Note: the PDK is modified. The flow below ran on ASAP7 with modified .lib files, in which the cells' delays, pin capacitances and power were randomly rescaled. The results are therefore not those of the original ASAP7. The other PDK files (.lef, .gds, wire RC) are unchanged.

==> config.mk <==
export PLATFORM = asap7
export DESIGN_NAME = one_to_eight_demux16bit_reg_flat
export DESIGN_NICKNAME = d
export VERILOG_FILES = /design/src/rtl/one_to_eight_demux16bit_reg_if.sv /design/src/rtl/one_to_eight_demux16bit_reg.sv /design/src/flat_wrapper.sv
export SDC_FILE = /design/constraint.sdc
export NUM_CORES = 1
export LEC_CHECK = 0
export ABC_AREA = 0
export CAP_MARGIN = 10
export CORE_ASPECT_RATIO = 1.4
export CORE_MARGIN = 1
export CORE_UTILIZATION = 54
export CORNER = TC
export DETAILED_ROUTE_END_ITERATION = 6
export DONT_BUFFER_PORTS = 1
export MAX_ROUTING_LAYER = M5
export PLACE_DENSITY = 0.8
export SLEW_MARGIN = 20
export SYNTH_ARGS = -nofsm -noshare
export SYNTH_HDL_FRONTEND = slang
export SYNTH_SLANG_ARGS = --single-unit
export TC_NLDM_LIB_FILES = /design/modified/asap7sc7p5t_AO_RVT_TT_nldm_211120.lib /design/modified/asap7sc7p5t_INVBUF_RVT_TT_nldm_220122.lib /design/modified/asap7sc7p5t_OA_RVT_TT_nldm_211120.lib /design/modified/asap7sc7p5t_SIMPLE_RVT_TT_nldm_211120.lib /design/modified/asap7sc7p5t_SEQ_RVT_TT_nldm_220123.lib
==> constraint.sdc <==
# times in ps, capacitances in fF
create_clock -name clock -period 455 [get_ports clock]
set_clock_uncertainty 5 [all_clocks]
set_input_delay 68.25 -clock clock [delete_from_list [all_inputs] [get_ports clock]]
set_output_delay 68.25 -clock clock [all_outputs]
set_load 5 [all_outputs]
==> src/rtl/one_to_eight_demux16bit_reg_if.sv <==
// Bus bundle for the 1-to-8 registered demux: producer write channel, per-slot acks, slot outputs.
// Carries wr_count only when DEMUX16_WRITE_COUNT_EN is defined.
interface one_to_eight_demux16bit_reg_if #(
  parameter int unsigned WIDTH = 16
);
  logic [2:0]       select;
  logic [WIDTH-1:0] wr_data;
  logic             wr_valid;
  logic             wr_ready;
  logic [7:0]       rd_ack;
  logic             flush;
  logic [WIDTH-1:0] q0, q1, q2, q3, q4, q5, q6, q7;
  logic [7:0]       q_full;
`ifdef DEMUX16_WRITE_COUNT_EN
  logic [15:0]      wr_count;
`endif

  modport master (
    output select, wr_data, wr_valid, rd_ack, flush,
    input  wr_ready, q0, q1, q2, q3, q4, q5, q6, q7, q_full
`ifdef DEMUX16_WRITE_COUNT_EN
    , input wr_count
`endif
  );

  modport slave (
    input  select, wr_data, wr_valid, rd_ack, flush,
    output wr_ready, q0, q1, q2, q3, q4, q5, q6, q7, q_full
`ifdef DEMUX16_WRITE_COUNT_EN
    , output wr_count
`endif
  );
endinterface

==> src/rtl/one_to_eight_demux16bit_reg.sv <==
// Routes one word per cycle into one of eight registered slots, each with a full flag cleared by ack.
// Optional accepted-write counter enabled by DEMUX16_WRITE_COUNT_EN.
module one_to_eight_demux16bit_reg #(
  parameter int unsigned WIDTH = 16,
  parameter int unsigned NSLOT = 8
) (
  input logic                          clock,
  input logic                          reset,
  one_to_eight_demux16bit_reg_if.slave bus
);

  logic [WIDTH-1:0] q_q [NSLOT];
  logic [WIDTH-1:0] q_d [NSLOT];
  logic [NSLOT-1:0] full_q, full_d;
  logic [NSLOT-1:0] wr_sel;
  logic             wr_ready;
  logic             accept;

  // Ack on the selected slot frees it in the same cycle, so writes pass through without a bubble.
  assign wr_ready = ~bus.flush & (~full_q[bus.select] | bus.rd_ack[bus.select]);
  assign accept   = bus.wr_valid & wr_ready;

  always_comb begin
    wr_sel = '0;
    for (int i = 0; i < NSLOT; i++) begin
      wr_sel[i] = accept && (bus.select == 3'(i));
    end
  end

  always_comb begin
    q_d    = q_q;
    full_d = full_q & ~bus.rd_ack;
    if (bus.flush) begin
      full_d = '0;
    end
    for (int i = 0; i < NSLOT; i++) begin
      if (wr_sel[i]) begin
        q_d[i]    = bus.wr_data;
        full_d[i] = 1'b1;
      end
    end
  end

  always_ff @(posedge clock or posedge reset) begin
    if (reset) begin
      full_q <= '0;
      for (int i = 0; i < NSLOT; i++) begin
        q_q[i] <= '0;
      end
    end else begin
      full_q <= full_d;
      for (int i = 0; i < NSLOT; i++) begin
        q_q[i] <= q_d[i];
      end
    end
  end

`ifdef DEMUX16_WRITE_COUNT_EN
  logic [15:0] cnt_q, cnt_d;

  // Wraps naturally; flush deliberately leaves it alone.
  assign cnt_d = cnt_q + 16'(accept);

  always_ff @(posedge clock or posedge reset) begin
    if (reset) begin
      cnt_q <= '0;
    end else begin
      cnt_q <= cnt_d;
    end
  end

  assign bus.wr_count = cnt_q;
`endif

  assign bus.wr_ready = wr_ready;
  assign bus.q_full   = full_q;
  assign bus.q0       = q_q[0];
  assign bus.q1       = q_q[1];
  assign bus.q2       = q_q[2];
  assign bus.q3       = q_q[3];
  assign bus.q4       = q_q[4];
  assign bus.q5       = q_q[5];
  assign bus.q6       = q_q[6];
  assign bus.q7       = q_q[7];

endmodule

==> src/flat_wrapper.sv <==
// flat-port wrapper written by rule: the top's interface ports become plain ports
module one_to_eight_demux16bit_reg_flat 
#(
  parameter int unsigned WIDTH = 16,
  parameter int unsigned NSLOT = 8
)
  (clock, reset, bus_select, bus_wr_data, bus_wr_valid, bus_rd_ack, bus_flush, bus_wr_ready, bus_q0, bus_q1, bus_q2, bus_q3, bus_q4, bus_q5, bus_q6, bus_q7, bus_q_full);
  one_to_eight_demux16bit_reg_if #(.WIDTH(WIDTH)) bus_i ();
  input logic clock;
  input logic reset;
  input wire logic [$bits(bus_i.select)-1:0] bus_select;
  input wire logic [$bits(bus_i.wr_data)-1:0] bus_wr_data;
  input wire logic [$bits(bus_i.wr_valid)-1:0] bus_wr_valid;
  input wire logic [$bits(bus_i.rd_ack)-1:0] bus_rd_ack;
  input wire logic [$bits(bus_i.flush)-1:0] bus_flush;
  output wire logic [$bits(bus_i.wr_ready)-1:0] bus_wr_ready;
  output wire logic [$bits(bus_i.q0)-1:0] bus_q0;
  output wire logic [$bits(bus_i.q1)-1:0] bus_q1;
  output wire logic [$bits(bus_i.q2)-1:0] bus_q2;
  output wire logic [$bits(bus_i.q3)-1:0] bus_q3;
  output wire logic [$bits(bus_i.q4)-1:0] bus_q4;
  output wire logic [$bits(bus_i.q5)-1:0] bus_q5;
  output wire logic [$bits(bus_i.q6)-1:0] bus_q6;
  output wire logic [$bits(bus_i.q7)-1:0] bus_q7;
  output wire logic [$bits(bus_i.q_full)-1:0] bus_q_full;
  assign bus_i.select = bus_select;
  assign bus_i.wr_data = bus_wr_data;
  assign bus_i.wr_valid = bus_wr_valid;
  assign bus_i.rd_ack = bus_rd_ack;
  assign bus_i.flush = bus_flush;
  assign bus_wr_ready = bus_i.wr_ready;
  assign bus_q0 = bus_i.q0;
  assign bus_q1 = bus_i.q1;
  assign bus_q2 = bus_i.q2;
  assign bus_q3 = bus_i.q3;
  assign bus_q4 = bus_i.q4;
  assign bus_q5 = bus_i.q5;
  assign bus_q6 = bus_i.q6;
  assign bus_q7 = bus_i.q7;
  assign bus_q_full = bus_i.q_full;
  one_to_eight_demux16bit_reg #(.WIDTH(WIDTH), .NSLOT(NSLOT)) u_core (.clock(clock), .reset(reset), .bus(bus_i));
endmodule
==> asap7_excerpts/config.mk <==
# Excerpt of asap7/config.mk
# The design's config.mk overrides what is set with ?=.
export DONT_USE_CELLS          = *x1p*_ASAP7* *xp*_ASAP7*
export DONT_USE_CELLS          += SDF* ICG*
export PLACE_DENSITY ?= 0.60
export MIN_ROUTING_LAYER       ?= M2
export MIN_CLK_ROUTING_LAYER   ?= M4
export MAX_ROUTING_LAYER       ?= M7
==> asap7_excerpts/tech.lef <==
# Excerpt of asap7/lef/asap7_tech_1x_201209.lef
LAYER M1
  TYPE ROUTING ;
  DIRECTION VERTICAL ;
  PITCH 0.036 ;
  WIDTH 0.018 ;
END M1
LAYER M2
  TYPE ROUTING ;
  DIRECTION HORIZONTAL ;
  WIDTH 0.018 ;
  PITCH 0.045 0.036 ;
END M2
LAYER M3
  TYPE ROUTING ;
  DIRECTION VERTICAL ;
  PITCH 0.036 ;
  WIDTH 0.018 ;
END M3
LAYER M4
  TYPE ROUTING ;
  DIRECTION HORIZONTAL ;
  PITCH 0.048 ;
  WIDTH 0.024 ;
END M4
LAYER M5
  TYPE ROUTING ;
  DIRECTION VERTICAL ;
  PITCH 0.048 ;
  WIDTH 0.024 ;
END M5
LAYER M6
  TYPE ROUTING ;
  DIRECTION HORIZONTAL ;
  PITCH 0.064 ;
  WIDTH 0.032 ;
END M6
LAYER M7
  TYPE ROUTING ;
  DIRECTION VERTICAL ;
  PITCH 0.064 ;
  WIDTH 0.032 ;
  TYPE ROUTING ;
  DIRECTION VERTICAL ;
END M7
# Excerpt of asap7/lef/asap7sc7p5t_28_R_1x_220121a.lef
SITE asap7sc7p5t
  CLASS CORE ;
  SIZE 0.054 BY 0.270 ;
END asap7sc7p5t
==> asap7_excerpts/setRC.tcl <==
# Excerpt of asap7/setRC.tcl
# Resistance in kohm and capacitance in fF, per um of wire. Final timing uses extracted values instead.
set_layer_rc -layer M2 -resistance 4.62311E-02 -capacitance 1.84542E-01
set_layer_rc -layer M3 -resistance 3.63251E-02 -capacitance 1.53955E-01
set_layer_rc -layer M4 -resistance 2.03083E-02 -capacitance 1.89434E-01
set_layer_rc -layer M5 -resistance 1.93005E-02 -capacitance 1.71593E-01
set_layer_rc -layer M6 -resistance 1.18619E-02 -capacitance 1.76146E-01
set_layer_rc -layer M7 -resistance 1.25311E-02 -capacitance 1.47030E-01
set_wire_rc -signal -resistance 3.23151E-02 -capacitance 1.73323E-01
set_wire_rc -clock -resistance 5.13971E-02 -capacitance 1.44549E-01
==> asap7_excerpts/modified/cells.lib <==
/* Modified .lib (not the original ASAP7 values) */
/* Excerpt of the modified library that the flow read. It holds, for a selection of cell families,
   the type with the most instances after synthesis (run 1). It also covers part of the worst setup
   path after layout (run 1). Delay tables are given for some arcs of that path, cut to the rows and
   columns near its slews and loads. Of an arc's conditions, only those that set its delay on the
   path are kept. Further tables are examples, with their first few index points only. All files
   have the units and conditions of the first. Everything else is left out. */
/* /design/modified/asap7sc7p5t_AO_RVT_TT_nldm_211120.lib (modified) */
library (asap7sc7p5t_AO_RVT_TT_nldm_211120) {
  delay_model : table_lookup;
  capacitive_load_unit (1,ff);
  leakage_power_unit : "1pW";
  time_unit : "1ps";
  voltage_unit : "1V";
  nom_voltage : 0.7;
  lu_table_template (delay_template_7x7_x1) {
    variable_1 : input_net_transition;
    variable_2 : total_output_net_capacitance;
  }
  cell (AO21x1_ASAP7_75t_R) {
    area : 0.08748;
    leakage_power () {
      value : 80.0798;
    }
    pin (Y) {
      direction : output;
      function : "(A1 * A2) + (B)";
      max_capacitance : 46.08;
      timing () {
        related_pin : "B";
        timing_sense : positive_unate;
        timing_type : combinational;
        when : "(!A1 * A2)";
        cell_fall (delay_template_7x7_x1) {
          index_1 ("5, 10, 20");
          index_2 ("0.72, 1.44, 2.88");
          values ( \
            "24.972, 28.6334, 34.9535", \
            "26.4701, 30.1319, 36.4481", \
            "29.5409, 33.1783, 39.505" \
          );
        }
      }
    }
    pin (A1) {
      direction : input;
      capacitance : 0.600507;
    }
    pin (A2) {
      direction : input;
      capacitance : 0.615622;
    }
    pin (B) {
      direction : input;
      capacitance : 0.616396;
    }
  }
}
/* /design/modified/asap7sc7p5t_INVBUF_RVT_TT_nldm_220122.lib (modified) */
library (asap7sc7p5t_INVBUF_RVT_TT_nldm_211120) {
  lu_table_template (delay_template_7x7_x1) {
    variable_1 : input_net_transition;
    variable_2 : total_output_net_capacitance;
  }
  cell (BUFx12f_ASAP7_75t_R) {
    area : 0.26244;
    pin (Y) {
      direction : output;
      function : "A";
      max_capacitance : 368.64;
      timing () {
        related_pin : "A";
        timing_sense : positive_unate;
        timing_type : combinational;
        cell_fall (delay_template_7x7_x1) {
          index_1 ("20, 40");
          index_2 ("5.76, 11.52");
          values ( \
            "29.6228, 32.8536", \
            "37.7967, 41.1341" \
          );
        }
      }
    }
    pin (A) {
      direction : input;
      capacitance : 1.82745;
    }
  }
  cell (BUFx2_ASAP7_75t_R) {
    area : 0.0729;
    leakage_power () {
      value : 72.3058;
    }
    pin (Y) {
      direction : output;
      function : "A";
      max_capacitance : 92.16;
    }
    pin (A) {
      direction : input;
      capacitance : 0.416738;
    }
  }
  cell (INVx1_ASAP7_75t_R) {
    area : 0.04374;
    leakage_power () {
      value : 48.6009;
    }
    pin (Y) {
      direction : output;
      function : "!A";
      max_capacitance : 46.08;
    }
    pin (A) {
      direction : input;
      capacitance : 0.619928;
    }
  }
  cell (INVx6_ASAP7_75t_R) {
    area : 0.11664;
    pin (Y) {
      direction : output;
      function : "!A";
      max_capacitance : 368.64;
      timing () {
        related_pin : "A";
        timing_sense : negative_unate;
        timing_type : combinational;
        cell_rise (delay_template_7x7_x1) {
          index_1 ("5, 10, 20");
          index_2 ("5.76, 11.52");
          values ( \
            "11.1231, 16.8243", \
            "13.8261, 19.4796", \
            "18.4011, 24.9055" \
          );
        }
      }
    }
    pin (A) {
      direction : input;
      capacitance : 3.48244;
    }
  }
}
/* /design/modified/asap7sc7p5t_OA_RVT_TT_nldm_211120.lib (modified) */
library (asap7sc7p5t_OA_RVT_TT_nldm_211120) {
  lu_table_template (delay_template_7x7_x1) {
    variable_1 : input_net_transition;
    variable_2 : total_output_net_capacitance;
  }
  power_lut_template (power_template_7x7_x1) {
    variable_1 : input_transition_time;
    variable_2 : total_output_net_capacitance;
  }
  cell (OA211x2_ASAP7_75t_R) {
    area : 0.11664;
    pin (Y) {
      direction : output;
      function : "(A1 * B * C) + (A2 * B * C)";
      max_capacitance : 92.16;
      timing () {
        related_pin : "B";
        timing_sense : positive_unate;
        timing_type : combinational;
        when : "(A1 * A2 * C)";
        cell_fall (delay_template_7x7_x1) {
          index_1 ("5, 10, 20");
          index_2 ("1.44, 2.88");
          values ( \
            "44.9152, 50.0468", \
            "47.1493, 52.324", \
            "51.3738, 56.5235" \
          );
        }
      }
    }
    pin (A1) {
      direction : input;
      capacitance : 0.366069;
    }
    pin (A2) {
      direction : input;
      capacitance : 0.387681;
    }
    pin (B) {
      direction : input;
      capacitance : 0.295359;
    }
    pin (C) {
      direction : input;
      capacitance : 0.303341;
    }
  }
  cell (OA21x2_ASAP7_75t_R) {
    area : 0.10206;
    leakage_power () {
      value : 160.04;
    }
    pin (Y) {
      direction : output;
      function : "(A1 * B) + (A2 * B)";
      max_capacitance : 92.16;
      internal_power () {
        related_pin : "B";
        when : "(!A1 * A2)";
        rise_power (power_template_7x7_x1) {
          index_1 ("5, 10");
          index_2 ("1.44, 2.88");
          values ( \
            "0.164767, 0.172729", \
            "0.161254, 0.168976" \
          );
        }
      }
    }
    pin (A1) {
      direction : input;
      capacitance : 0.416013;
    }
    pin (A2) {
      direction : input;
      capacitance : 0.438668;
    }
    pin (B) {
      direction : input;
      capacitance : 0.42949;
    }
  }
}
/* /design/modified/asap7sc7p5t_SIMPLE_RVT_TT_nldm_211120.lib (modified) */
library (asap7sc7p5t_SIMPLE_RVT_TT_nldm_211120) {
  lu_table_template (delay_template_7x7_x1) {
    variable_1 : input_net_transition;
    variable_2 : total_output_net_capacitance;
  }
  power_lut_template (power_template_7x7_x1) {
    variable_1 : input_transition_time;
    variable_2 : total_output_net_capacitance;
  }
  cell (AND4x1_ASAP7_75t_R) {
    area : 0.10206;
    leakage_power () {
      value : 68.1746;
    }
    pin (Y) {
      direction : output;
      function : "(A * B * C * D)";
      max_capacitance : 46.08;
      timing () {
        related_pin : "A";
        timing_sense : positive_unate;
        timing_type : combinational;
        cell_rise (delay_template_7x7_x1) {
          index_1 ("5, 10");
          index_2 ("0.72, 1.44");
          values ( \
            "27.2087, 31.4704", \
            "28.3749, 32.673" \
          );
        }
      }
    }
    pin (A) {
      direction : input;
      capacitance : 0.582728;
    }
    pin (B) {
      direction : input;
      capacitance : 0.541471;
    }
    pin (C) {
      direction : input;
      capacitance : 0.538318;
    }
    pin (D) {
      direction : input;
      capacitance : 0.556423;
    }
  }
  cell (NAND2x1_ASAP7_75t_R) {
    area : 0.08748;
    leakage_power () {
      value : 82.112;
    }
    pin (Y) {
      direction : output;
      function : "(!A) + (!B)";
      max_capacitance : 46.08;
      timing () {
        related_pin : "A";
        timing_sense : negative_unate;
        timing_type : combinational;
        cell_fall (delay_template_7x7_x1) {
          index_1 ("10, 20, 40, 80");
          index_2 ("0.72, 1.44");
          values ( \
            "13.3066, 16.5203", \
            "16.0614, 19.8428", \
            "19.9658, 24.6267", \
            "24.5907, 30.9745" \
          );
        }
      }
    }
    pin (A) {
      direction : input;
      capacitance : 0.782245;
    }
    pin (B) {
      direction : input;
      capacitance : 0.782361;
    }
  }
  cell (NOR2x1_ASAP7_75t_R) {
    area : 0.08748;
    leakage_power () {
      value : 49.2377;
    }
    pin (Y) {
      direction : output;
      function : "(!A * !B)";
      max_capacitance : 46.08;
      timing () {
        related_pin : "A";
        timing_sense : negative_unate;
        timing_type : combinational;
        cell_rise (delay_template_7x7_x1) {
          index_1 ("5, 10, 20");
          index_2 ("0.72, 1.44");
          values ( \
            "16.3332, 21.2707", \
            "18.9793, 23.9558", \
            "23.1806, 28.7182" \
          );
        }
      }
    }
    pin (A) {
      direction : input;
      capacitance : 1.14155;
    }
    pin (B) {
      direction : input;
      capacitance : 1.15959;
    }
  }
  cell (OR4x1_ASAP7_75t_R) {
    area : 0.10206;
    leakage_power () {
      value : 62.1788;
    }
    pin (Y) {
      direction : output;
      function : "(A) + (B) + (C) + (D)";
      max_capacitance : 46.08;
      timing () {
        related_pin : "A";
        timing_sense : positive_unate;
        timing_type : combinational;
        cell_rise (delay_template_7x7_x1) {
          index_1 ("5, 10, 20");
          index_2 ("0.72, 1.44, 2.88");
          values ( \
            "19.5699, 24.0152, 32.4585", \
            "22.0275, 26.4518, 34.903", \
            "26.2541, 30.681, 39.1432" \
          );
        }
      }
      internal_power () {
        related_pin : "D";
        rise_power (power_template_7x7_x1) {
          index_1 ("5, 10");
          index_2 ("0.72, 1.44, 2.88");
          values ( \
            "0.111586, 0.116177, 0.120176", \
            "0.10802, 0.112391, 0.116588" \
          );
        }
      }
    }
    pin (A) {
      direction : input;
      capacitance : 0.608098;
    }
    pin (B) {
      direction : input;
      capacitance : 0.562892;
    }
    pin (C) {
      direction : input;
      capacitance : 0.558733;
    }
    pin (D) {
      direction : input;
      capacitance : 0.578577;
    }
  }
  cell (TIEHIx1_ASAP7_75t_R) {
    area : 0.04374;
    leakage_power () {
      value : 0.482258;
    }
    pin (H) {
      direction : output;
      function : "1";
    }
  }
}
/* /design/modified/asap7sc7p5t_SEQ_RVT_TT_nldm_220123.lib (modified) */
library (asap7sc7p5t_SEQ_RVT_TT_nldm_220123) {
  lu_table_template (delay_template_7x7) {
    variable_1 : input_net_transition;
    variable_2 : total_output_net_capacitance;
  }
  power_lut_template (passive_power_template_7x1) {
    variable_1 : input_transition_time;
  }
  cell (DFFASRHQNx1_ASAP7_75t_R) {
    area : 0.37908;
    leakage_power () {
      value : 173.133;
    }
    pin (QN) {
      direction : output;
      function : "IQN";
      max_capacitance : 46.08;
      timing () {
        related_pin : "CLK";
        timing_sense : non_unate;
        timing_type : rising_edge;
        cell_rise (delay_template_7x7) {
          index_1 ("10, 20, 40");
          index_2 ("1.44, 2.88");
          values ( \
            "65.761, 75.4054", \
            "69.5722, 79.2061", \
            "75.8586, 85.5048" \
          );
        }
      }
    }
    pin (CLK) {
      direction : input;
      capacitance : 0.384206;
      internal_power () {
        when : "(!D * !RESETN * !SETN * !QN)";
        rise_power (passive_power_template_7x1) {
          index_1 ("5, 10, 20");
          values ( \
            "0.253663, 0.250903, 0.246267" \
          );
        }
      }
    }
    pin (D) {
      direction : input;
      capacitance : 0.466194;
    }
    pin (RESETN) {
      direction : input;
      capacitance : 0.614026;
    }
    pin (SETN) {
      direction : input;
      capacitance : 0.895944;
    }
    ff (IQN,IQNN) {
      clear : "!SETN";
      clocked_on : "CLK";
      next_state : "!D";
      preset : "!RESETN";
    }
  }
}
The following results are with the modified .lib, not the original.
-- Cells and area after synthesis (run 1), for the excerpt's cell types
- cells by type (cell type ; number ; total area (µm²)):
    INVx1 ; 143 ; 6.255
    DFFASRHQNx1 ; 136 ; 51.555
    OA21x2 ; 128 ; 13.064
    BUFx2 ; 79 ; 5.759
    OR4x1 ; 65 ; 6.634
    NAND2x1 ; 26 ; 2.274
    NOR2x1 ; 7 ; 0.612
    AO21x1 ; 6 ; 0.525
    AND4x1 ; 4 ; 0.408
    BUFx12f ; 2 ; 0.525
    OA211x2 ; 1 ; 0.117
    TIEHIx1 ; 1 ; 0.044
    other types (15) ; 182 ; 20.193
    all cells ; 780 ; 107.965

-- Cell delays on the worst setup path of the routed design (run 1)
With extracted wires. A load is pins plus wire; the timer also models wire resistance, so a delay can differ from the table's value at that load.
- kind: register -> output
- clock arrival at the launching flip-flop: 108.8 ps
- arc by arc (cell type ; timing arc ; edges ; wire delay to the input (ps) ; input transition (ps) ; fanout ; load capacitance (fF) ; cell delay (ps) ; arrival at the output (ps)):
    DFFASRHQNx1 ; CLK->QN ; rise->rise ; 0.0 ; 19.1 ; 2 ; 1.54 ; 69.8 ; 178.6
    NAND2x1 ; A->Y ; rise->fall ; 0.2 ; 30.7 ; 1 ; 0.41 ; 16.3 ; 195.1
    OA211x2 ; B->Y ; fall->fall ; 0.0 ; 13.5 ; 1 ; 1.08 ; 47.3 ; 242.4
    AO21x1 ; B->Y ; fall->fall ; 0.2 ; 18.3 ; 1 ; 0.64 ; 28.6 ; 271.2
    AO221x2 ; B1->Y ; fall->fall ; 0.1 ; 11.1 ; 3 ; 3.75 ; 49.1 ; 320.3
    BUFx12f ; A->Y ; fall->fall ; 0.9 ; 28.3 ; 2 ; 5.30 ; 32.3 ; 353.5
    INVx6 ; A->Y ; fall->rise ; 1.7 ; 13.4 ; 1 ; 5.18 ; 14.6 ; 369.9
- data arrival time: 370.4 ps
- required time: 381.8 ps
- path slack: 11.4 ps

The following results are with the modified .lib, not the original.
==> results of run 1 <==
## cell families after synthesis
family                 count (synthesis)  share of synthesized area, %
buffers and inverters                326                          21.6
AND/OR/NAND/NOR                      175                          16.7
AO/OA/AOI/OAI                        142                          13.8
flip-flops                           136                          47.8
other                                  1                        0.0405
## metrics by stage
step	area, um2	utilization [%]	total power, W	setup slack [ps]	std cells
after global placement	103	52.6	0.000826	4.05	877
after detailed placement	103	52.6	0.000830	-1.07	877
after CTS	111	56.9	0.00121	1.66	951
final	112	57.5	0.00120	11.4	962
after floorplan	114	-	0.000947	-9.13	915
after global routing	112	57.5	0.00124	-3.56	962
## final timing paths
path / startpoint / end / cells after the start
min: bus_wr_data[3] / u_core.bus.q7[3] / 2
min in group asynchronous: reset / u_core.bus.q4[0] / 4
min reg2reg: u_core.bus.q7[11] / u_core.bus.q7[11] / 2
max in group asynchronous: reset / u_core.bus.q3[1] / 4
max reg2reg: u_core.bus.q_full[2] / u_core.bus.q1[10] / 8
max: u_core.bus.q_full[2] / bus_wr_ready / 6
## worst max-delay path: cells and delay by family (launching register included)
| kind | cells | cell delay, ps |
|---|---|---|
| compound gates | 3 | 125 |
| buf+inv | 2 | 47 |
| flops | 1 | 70 |
| simple gates | 1 | 16 |
## per-layer routing
layer	global-route usage (%)	up-vias
M6	-	0
M5	3.80	0
M7	-	-
M3	22.4	496
M2	22.1	3624
M4	4.42	111
M1	-	2283
## registers in the layout, indices dropped and copies added, names as in the netlist
signal             cells
u_core.bus.q1         16
u_core.bus.q3         16
u_core.bus.q6         16
u_core.bus.q2         16
u_core.bus.q7         16
u_core.bus.q0         16
u_core.bus.q_full      8
u_core.bus.q4         16
u_core.bus.q5         16
## power breakdown
group	internal, W	total, W	switching, W
clock	0.000241	0.000368	0.000127
sequential	0.000419	0.000450	0.0000305
combinational	0.000113	0.000387	0.000273
total	0.000773	0.00120	0.000431
## cell type report
| cell class | instances | area [um2] |
|---|---|---|
| clock buffer | 20 | 4.36 |
| clock inverter | 11 | 0.773 |
| fill | 996 | 83.2 |
| inverter | 143 | 6.37 |
| multi-input combinational | 317 | 33.0 |
| sequential | 136 | 51.6 |
| tap | 122 | 3.56 |
| tie | 136 | 5.95 |
| timing repair buffer | 77 | 6.90 |
## cells in the mapped netlist (all sizes together)
cell type	number
AND2	4
AND3	4
AND4	4
AO21	6
AO211	3
AO221	2
AO32	1
BUF	183
DFFASRHQN	136
INV	143
NAND2	27
NAND3	5
NOR2	7
NOR3	4
OA21	128
OA211	1
OAI21	1
OR2	50
OR3	5
OR4	65
TIEHI	1
## what timing repair did
item,CTS,global route
endpoints found under the hold margin,180,15
pin swaps,0,4
setup endpoints to repair,1,65
cloned,1,0
hold buffers,37,5
setup buffers,5,6
resized for setup,2,1
==> impl_metrics.json, run 1 <==
{
  "drive_above_1_share_pct": 36.4,
  "worst_path_largest_cell_delay_ps": 70,
  "worst-r2r-setup-slack_ps": 15,
  "firstDrtPassIters": 4,
  "n_antenna_cell": 0,
  "vias_per_cell": 6.77,
  "cpMaxStageDelayCell": "DFFASRHQNx1",
  "floorplan.core_area_um2": 196,
  "hold_viol_final": 0,
  "routabilityCongestion": 0.658,
  "power_density_cells_nw_per_um2": 10700,
  "max_freq_mhz": 2250,
  "h-tree-depth": 4,
  "global_route.usage.total_pct": 14.0,
  "syn_to_final_growth_pct": 4.19,
  "maxSlewViolCount": 0,
  "postRouteAntennaNets": 0,
  "setup_total_negative_slack_ps": 0,
  "timing_worst_setup_path_type": "reg2out",
  "timing.slew.headroom_pct": 25.1,
  "initial_utilization_pct": 55.2,
  "top_signal_layer_used": "M5",
  "number_of_cells_produced_by_synthesis": 780,
  "holdWs_ps": 7.10,
  "hpwl_um": 1560,
  "critical_path.cell_chain": "NAND2x1, OA211x2, AO21x1, AO221x2, BUFx12f, INVx6",
  "most_common_library_cell_in_the_layout_ignoring_fill_and_taps": "INVx1",
  "synth_sequential_area_ratio_pct": 47.8,
  "worstPathRequired_ps": 382,
  "global_route_wire_length_before_repair_um": 3420,
  "detail_route.wl_per_cell_um": 2.38,
  "grt_setup_unrepaired": "yes",
  "cts-root-buf": "BUFx4",
  "drc": 0,
  "power.ir.vdd_worst_uv": 3520,
  "synth_top_area_share_pct": 47.8,
  "nets": 859,
  "synthesized_area_um2": 108,
  "hp-class": "in2reg",
  "cellLeakagePower_nw": 53.7,
  "worst-slew-pin-transition_ps": 240,
  "die-area_um2": 261,
  "run_status": "completed",
  "fin_crit_sh_pct": 97.5,
  "placement.io_buffers": 0,
  "pin_count": 168,
  "routed-wl-m4_um": 294,
  "die_x_um": 14.0,
  "cts_num_sinks": 136,
  "detail_route.wirelength.m2_um": 721,
  "tritoncts_clock_tree": "built",
  "m3_wirelength_um": 1150,
  "maximum_number_of_pins_on_one_net_before_global_route_repair": 57,
  "final_period_minus_worst_setup_slack_ps": 444,
  "ys_types": 27,
  "worst_setup_hold_path_clk_slew_ps": 20,
  "cts-root-to-sink-buffers": 2,
  "overflow": 0,
  "critPathArrivalTime_ps": 370,
  "core.rowCount": 61,
  "finalSetupViolations": 0,
  "clock_latency_ps": 109,
  "chipHeight_um": 18.7,
  "synth_top_cell_by_area": "DFFASRHQNx1",
  "num_vias": 6514,
  "synth.avg_cell_area_um2": 0.138,
  "cp_max_fo": 3,
  "setup.worst_path.end_class": "output pin",
  "first_global_vias": 5879,
  "finalWirelength_um": 2290,
  "startpoint_type": "flop",
  "synth_warnings": 1,
  "synth.top_cells.by_area": "DFFASRHQNx1, OA21x2, OR4x1, INVx1, BUFx3",
  "drt_iter0_drc": 168,
  "top_library_cells_by_usage_in_the_layout_fill_and_taps_aside": "INVx1, DFFASRHQNx1, TIEHIx1, OA21x2, OR4x1",
  "cts_inserted_buffers": 17,
  "yosys_register_bits": 136,
  "cap_viol_max_count": 0
}
No activity file was read; power rests on OpenSTA's default activity.
==> run 2, diff against run 1 <==
- CAP_MARGIN: 10 -> 15
- CORE_UTILIZATION: 54 -> 57
- PLACE_DENSITY: 0.8 -> 0.84
The following results are with the modified .lib, not the original.
==> run 2 against run 1 <==
Against the previous run:
- cell count shrank 1.0%
- via count is 2.0% higher
- combinational power hardly changed
- critical path depth unchanged
- register-to-register slack hardly changed
- core utilization rose by 2.0 points
- global-route usage grew 0.81 points
- routed wire length increased by 2.4%
- critical path type unchanged
- critical endpoint unchanged
- largest cell class unchanged
==> impl_metrics.json, run 2 (same netlist as run 1, synthesis figures left out) <==
{
  "drive_above_1_share_pct": 35.9,
  "worstPathRequired_ps": 382,
  "drc": 0,
  "cts_inserted_buffers": 17,
  "timing_worst_setup_path_type": "reg2out",
  "run_status": "completed",
  "power_density_cells_nw_per_um2": 10700,
  "finalSetupViolations": 0,
  "setup.worst_path.end_class": "output pin",
  "vias_per_cell": 6.98,
  "dp.cells": 867,
  "cap_viol_max_count": 0,
  "final_period_minus_worst_setup_slack_ps": 442,
  "initial_utilization_pct": 57.7,
  "critPathArrivalTime_ps": 369,
  "startpoint_type": "flop",
  "syn_to_final_growth_pct": 3.12,
  "pin_count": 168,
  "worst_setup_path_startpoint": "u_core.bus.q_full[2]",
  "critical_path.reg2reg.startpoint": "u_core.bus.q_full[7]",
  "maxSlewViolCount": 0,
  "cts-root-to-sink-buffers": 2,
  "first_global_vias": 5724,
  "fin_area_um2": 111,
  "chipHeight_um": 18.3,
  "crit_family": "compound AO/OA/AOI/OAI gates",
  "n_fill_cell": 962,
  "tritoncts_clock_tree": "built",
  "cp_max_fo": 3,
  "detail_route.wirelength.m2_um": 701,
  "n_antenna_cell": 0,
  "critical_path.cell_chain": "NAND2x1, OA211x2, AO21x1, AO221x2, BUFx12f, INVx5",
  "die_x_um": 13.6,
  "routed-wl-m4_um": 357,
  "worst-slew-pin-transition_ps": 195,
  "die-area_um2": 249,
  "rr_worst_depth": 6,
  "power.ir.vdd_worst_uv": 3090,
  "max_freq_mhz": 2260,
  "post_dp_cell_area_um2": 102,
  "postRouteAntennaNets": 0,
  "global_route.usage.total_pct": 14.8,
  "drt_iter0_drc": 205,
  "cts_num_sinks": 136,
  "top_signal_layer_used": "M5",
  "floorplan.core_area_um2": 187,
  "worstReg2RegEnd": "u_core.bus.q4[0]",
  "cts-root-buf": "BUFx4",
  "clock_latency_ps": 109,
  "timing.slew.headroom_pct": 39.0,
  "hpwl_um": 1590,
  "num_vias": 6647,
  "global_route_wire_length_before_repair_um": 3430,
  "detail_route.wl_per_cell_um": 2.47,
  "worst_setup_hold_path_clk_slew_ps": 22,
  "finalWirelength_um": 2350,
  "cpMaxStageDelayCell": "DFFASRHQNx1",
  "most_common_library_cell_in_the_layout_ignoring_fill_and_taps": "INVx1",
  "overflow": 0,
  "core.rowCount": 60,
  "hold_viol_final": 0,
  "grt_setup_unrepaired": "no",
  "maximum_number_of_pins_on_one_net_before_global_route_repair": 65,
  "hp-class": "in2async",
  "finalNonFillerCells": 952,
  "m3_wirelength_um": 1140,
  "placement.io_buffers": 0,
  "worst_path_largest_cell_delay_ps": 69,
  "routabilityCongestion": 0.619,
  "top_library_cells_by_usage_in_the_layout_fill_and_taps_aside": "INVx1, DFFASRHQNx1, TIEHIx1, OA21x2, OR4x1",
  "firstDrtPassIters": 3,
  "h-tree-depth": 4,
  "critPathBufInv": 2,
  "cellLeakagePower_nw": 52.6,
  "worst-r2r-setup-slack_ps": 15,
  "nets": 850,
  "fin_crit_sh_pct": 97.2
}
-- run 2: stage by stage --
step / power, W / setup slack [ps] / hold WS, ps / util [%] / setup TNS [ps]
floorplan: 0.000947 / -9.13 / 79.9 / - / -452
global placement: 0.000823 / -14.3 / 79.2 / 54.5 / -431
detailed placement: 0.000827 / -21.7 / 79.2 / 54.5 / -690
CTS: 0.00120 / 1.23 / 6.55 / 59.1 / 0
global route: 0.00122 / 1.46 / 4.19 / 59.5 / 0
finish: 0.00119 / 12.6 / 9.13 / 59.5 / 0
-- run 2: cell type report --
type                    instances  area [um2]  share of cell area (%)
flip-flops and latches        136        51.6                    46.3
multi-input cells             317        33.0                    29.7
inverters                     143        6.37                    5.72
tie cells                     136        5.95                    5.34
repair buffers                 68        5.86                    5.26
clock buffers                  19        3.92                    3.52
well taps                     120        3.50                    3.14
clock inverters                13        1.15                    1.03
-- run 2: worst max path at each step --
stage	slack, ps	endpoint	cells past startpoint
final	13	bus_wr_ready	6
after global placement	-14	u_core.bus.q4[1]	7
after CTS	1	bus_wr_ready	6
after global routing	1	bus_wr_ready	6
after floorplan	-9	u_core.bus.q2[6]	12
after detailed placement	-22	u_core.bus.q4[5]	7
-- run 2: repair_timing --
item,in CTS,in global routing
gates resized for setup,2,1
hold endpoints to repair,194,0
gates cloned,1,0
endpoints found under the setup margin,1,3
setup buffers,5,8
pin swaps,1,0
hold buffers,39,0
-- run 2: tightest hold or removal path, stage by stage --
cell   delay (ps)
BUFx2          20
BUFx2          28
INVx4          45
-- run 2: power by group --
group / switching (W) / internal, W
Combinational: 0.000273 / 0.000113
Clock: 0.000139 / 0.000221
Sequential: 0.0000300 / 0.000419
Total: 0.000442 / 0.000752
-- run 2: routing by layer --
layer	vias up	GRT usage, %
M1	2266	-
M2	3596	24.7
M3	642	22.6
M4	143	4.15
M5	0	4.69
M6	0	-
M7	-	-
==> run 3, diff against run 2 <==
- ABC_AREA: 0 -> 1
- CORE_UTILIZATION: 57 -> 58
- PLACE_DENSITY: 0.84 -> 0.85
The following results are with the modified .lib, not the original.
==> run 3 against run 2 <==
Against the previous run:
- clock power increased by 25%
- largest power group is now clock
- sequential cell count stayed put
- total power increased by 3.8%
- die area up 5.2%
- combinational power rose by 6.5%
- sequential power down 16%
- critical path type unchanged
- first-iteration DRC count shrank 30%
- hold slack worse by 3.7 ps
==> impl_metrics.json, run 3 <==
{
  "cts_num_sinks": 136,
  "ys_types": 22,
  "cellLeakagePower_nw": 61.5,
  "worst_setup_hold_path_clk_slew_ps": 22,
  "run_status": "completed",
  "post-cts-setup-buffers": 0,
  "hold_viol_final": 0,
  "grt_setup_unrepaired": "no",
  "worst-slew-pin-transition_ps": 238,
  "worstReg2RegEnd": "u_core.bus.q5[2]",
  "cpMaxStageDelayCell": "DFFASRHQNx1",
  "cts-root-buf": "BUFx4",
  "pin_count": 168,
  "placement.io_buffers": 0,
  "top_library_cells_by_usage_in_the_layout_fill_and_taps_aside": "INVx1, NAND2x1, DFFASRHQNx1, TIEHIx1, OAI21x1",
  "synth_sequential_area_ratio_pct": 44.3,
  "cap_viol_max_count": 0,
  "nets": 971,
  "maximum_number_of_pins_on_one_net_before_global_route_repair": 50,
  "fin_crit_sh_pct": 95.3,
  "clock_latency_ps": 110,
  "final_util_pct": 65.8,
  "synth.top_cells.by_area": "DFFASRHQNx1, NAND2x2, OAI21x1, NAND2x1, INVx1",
  "power.ir.vdd_worst_uv": 4440,
  "setup.worst_path.end_class": "output pin",
  "timing_worst_setup_path_type": "reg2out",
  "synth.avg_cell_area_um2": 0.147,
  "finalWirelength_um": 2380,
  "drc": 0,
  "maxSlewViolCount": 0,
  "chipHeight_um": 18.8,
  "worst-r2r-setup-slack_ps": 35,
  "synth_top_cell_by_area": "DFFASRHQNx1",
  "finalSetupViolations": 0,
  "max_freq_mhz": 2310,
  "n_fill_cell": 976,
  "final_period_minus_worst_setup_slack_ps": 434,
  "firstDrtPassIters": 4,
  "tritoncts_clock_tree": "built",
  "number_of_cells_produced_by_synthesis": 791,
  "most_common_library_cell_in_the_layout_ignoring_fill_and_taps": "INVx1",
  "power_density_cells_nw_per_um2": 9590,
  "num_vias": 7050,
  "die_x_um": 14.0,
  "n_antenna_cell": 0,
  "cp_max_fo": 10,
  "worstPathRequired_ps": 382,
  "critical_path.reg2reg.startpoint": "u_core.bus.q_full[5]",
  "die-area_um2": 262,
  "first_global_vias": 6557,
  "rr_worst_depth": 9,
  "routabilityCongestion": 0.605,
  "h-tree-depth": 4,
  "synth_top_area_share_pct": 44.3,
  "startpoint_type": "flop",
  "dp.cells": 1005,
  "timing.slew.headroom_pct": 25.7,
  "critical_path.cell_chain": "INVx1, NAND2x1, AO21x1, OAI21x1, NAND2x2, AND2x2",
  "initial_utilization_pct": 59.3,
  "drive_above_1_share_pct": 24.6,
  "netlist_top_cells_count": "INVx1, NAND2x1, DFFASRHQNx1",
  "floorplan.core_area_um2": 197,
  "yosys_register_bits": 136,
  "hpwl_um": 1700,
  "critPathBufInv": 1,
  "syn_to_final_growth_pct": 11.0,
  "postRouteAntennaNets": 0,
  "overflow": 0,
  "yosys_most_used_dff": "DFFASRHQNx1",
  "finalNonFillerCells": 1075,
  "vias_per_cell": 6.56,
  "synthesized_area_um2": 116,
  "yosysMostFrequentCell": "INVx1",
  "worst_path_largest_cell_delay_ps": 64,
  "synth_warnings": 1,
  "drt_iter0_drc": 143,
  "hp-class": "in2async",
  "detail_route.wl_per_cell_um": 2.22,
  "cts-root-to-sink-buffers": 2,
  "cts_inserted_buffers": 17,
  "core.rowCount": 61,
  "crit_family": "simple AND/OR/NAND/NOR gates",
  "global_route_wire_length_before_repair_um": 3680,
  "global_route.usage.total_pct": 14.9,
  "critPathArrivalTime_ps": 360,
  "setup_total_negative_slack_ps": 0,
  "asyncSetResetFlopFracSynth_pct": 100
}
## run 3: cell types whose count changed after synthesis, moves of 5 or more
cell,before,now
OAI21x1,1,133
BUFx3,67,16
OR4x1,65,0
BUFx4f,5,0
OR2x2,50,0
NAND2x1,26,139
NAND2x2,1,121
OA21x2,128,1
AND2x2,4,11
AND4x2,0,9
BUFx2,79,7
OR3x1,5,0
## run 3: timing repair
action | in CTS | in global routing
endpoints found under the hold margin | 175 | 3
hold buffers | 37 | 1
resized for setup | 0 | 0
## run 3: layout make-up
| cell class | count | area (um2) | share of cell area (%) |
|---|---|---|---|
| Clock buffer | 23 | 5.67 | 4.39 |
| Clock inverter | 9 | 0.714 | 0.553 |
| Inverter | 148 | 6.56 | 5.07 |
| Multi-Input combinational cell | 446 | 50.7 | 39.2 |
| Sequential cell | 136 | 51.6 | 39.9 |
| Tap cell | 122 | 3.56 | 2.75 |
| Tie cell | 136 | 5.95 | 4.60 |
| Timing Repair Buffer | 55 | 4.55 | 3.52 |
## run 3: per-layer routing
layer  part of all wire (%)  wire, um  vias up  global-route usage [%]
M4                       11       271      110                    4.02
M5                      4.9       117        0                    3.44
M7                        0         0        -                       -
M2                       30       721     3935                    22.6
M1                        -         -     2512                       -
M6                        0         0        0                       -
M3                       53      1270      493                    25.4
## run 3: logic make-up after synthesis
group                  share of synthesized area, %
other                                        0.0376
flip-flops                                     44.3
AO/OA/AOI/OAI                                  14.4
AND/OR/NAND/NOR                                29.2
buffers and inverters                          12.1
## run 3: how the worst max path moves through the flow
stage                          from                end  cells after the start
2_1_floorplan         bus_select[1]  u_core.bus.q6[10]                     10
3_3_place_gp          bus_select[0]   u_core.bus.q5[7]                      9
3_5_place_dp          bus_select[0]   u_core.bus.q6[6]                      9
4_1_cts        u_core.bus.q_full[0]       bus_wr_ready                      6
5_1_grt        u_core.bus.q_full[0]       bus_wr_ready                      6
6_report       u_core.bus.q_full[0]       bus_wr_ready                      6
## run 3: worst reg2reg max path, stage by stage, from the launching register on
cell and delay [ps]:
DFFASRHQNx1 65, INVx1 23, AND2x2 26, OAI21x1 14
AOI21x1 20, AOI21x1 40, NAND3x2 53, BUFx6f 70
OAI21x1 48, NAND2x2 32
## run 3: power breakdown
part	total [W]	leakage (nW)	switching, W	internal, W
registers	0.000378	13.4	0.0000207	0.000357
logic	0.000411	42.7	0.000293	0.000118
clock network	0.000450	5.39	0.000134	0.000317
## run 3: metrics by stage
| stage | power (W) | setup WS (ps) | cell area (um2) | hold slack, ps |
|---|---|---|---|---|
| 2_1_floorplan | 0.000769 | 41.0 | 122 | 86.8 |
| 3_3_place_gp | 0.000778 | 31.2 | 120 | 70.3 |
| 3_5_place_dp | 0.000785 | 24.2 | 120 | 70.6 |
| 4_1_cts | 0.00125 | 16.6 | 129 | 0.995 |
| 5_1_grt | 0.00128 | 0.708 | 129 | -0.121 |
| 6_report | 0.00124 | 21.3 | 129 | 5.38 |
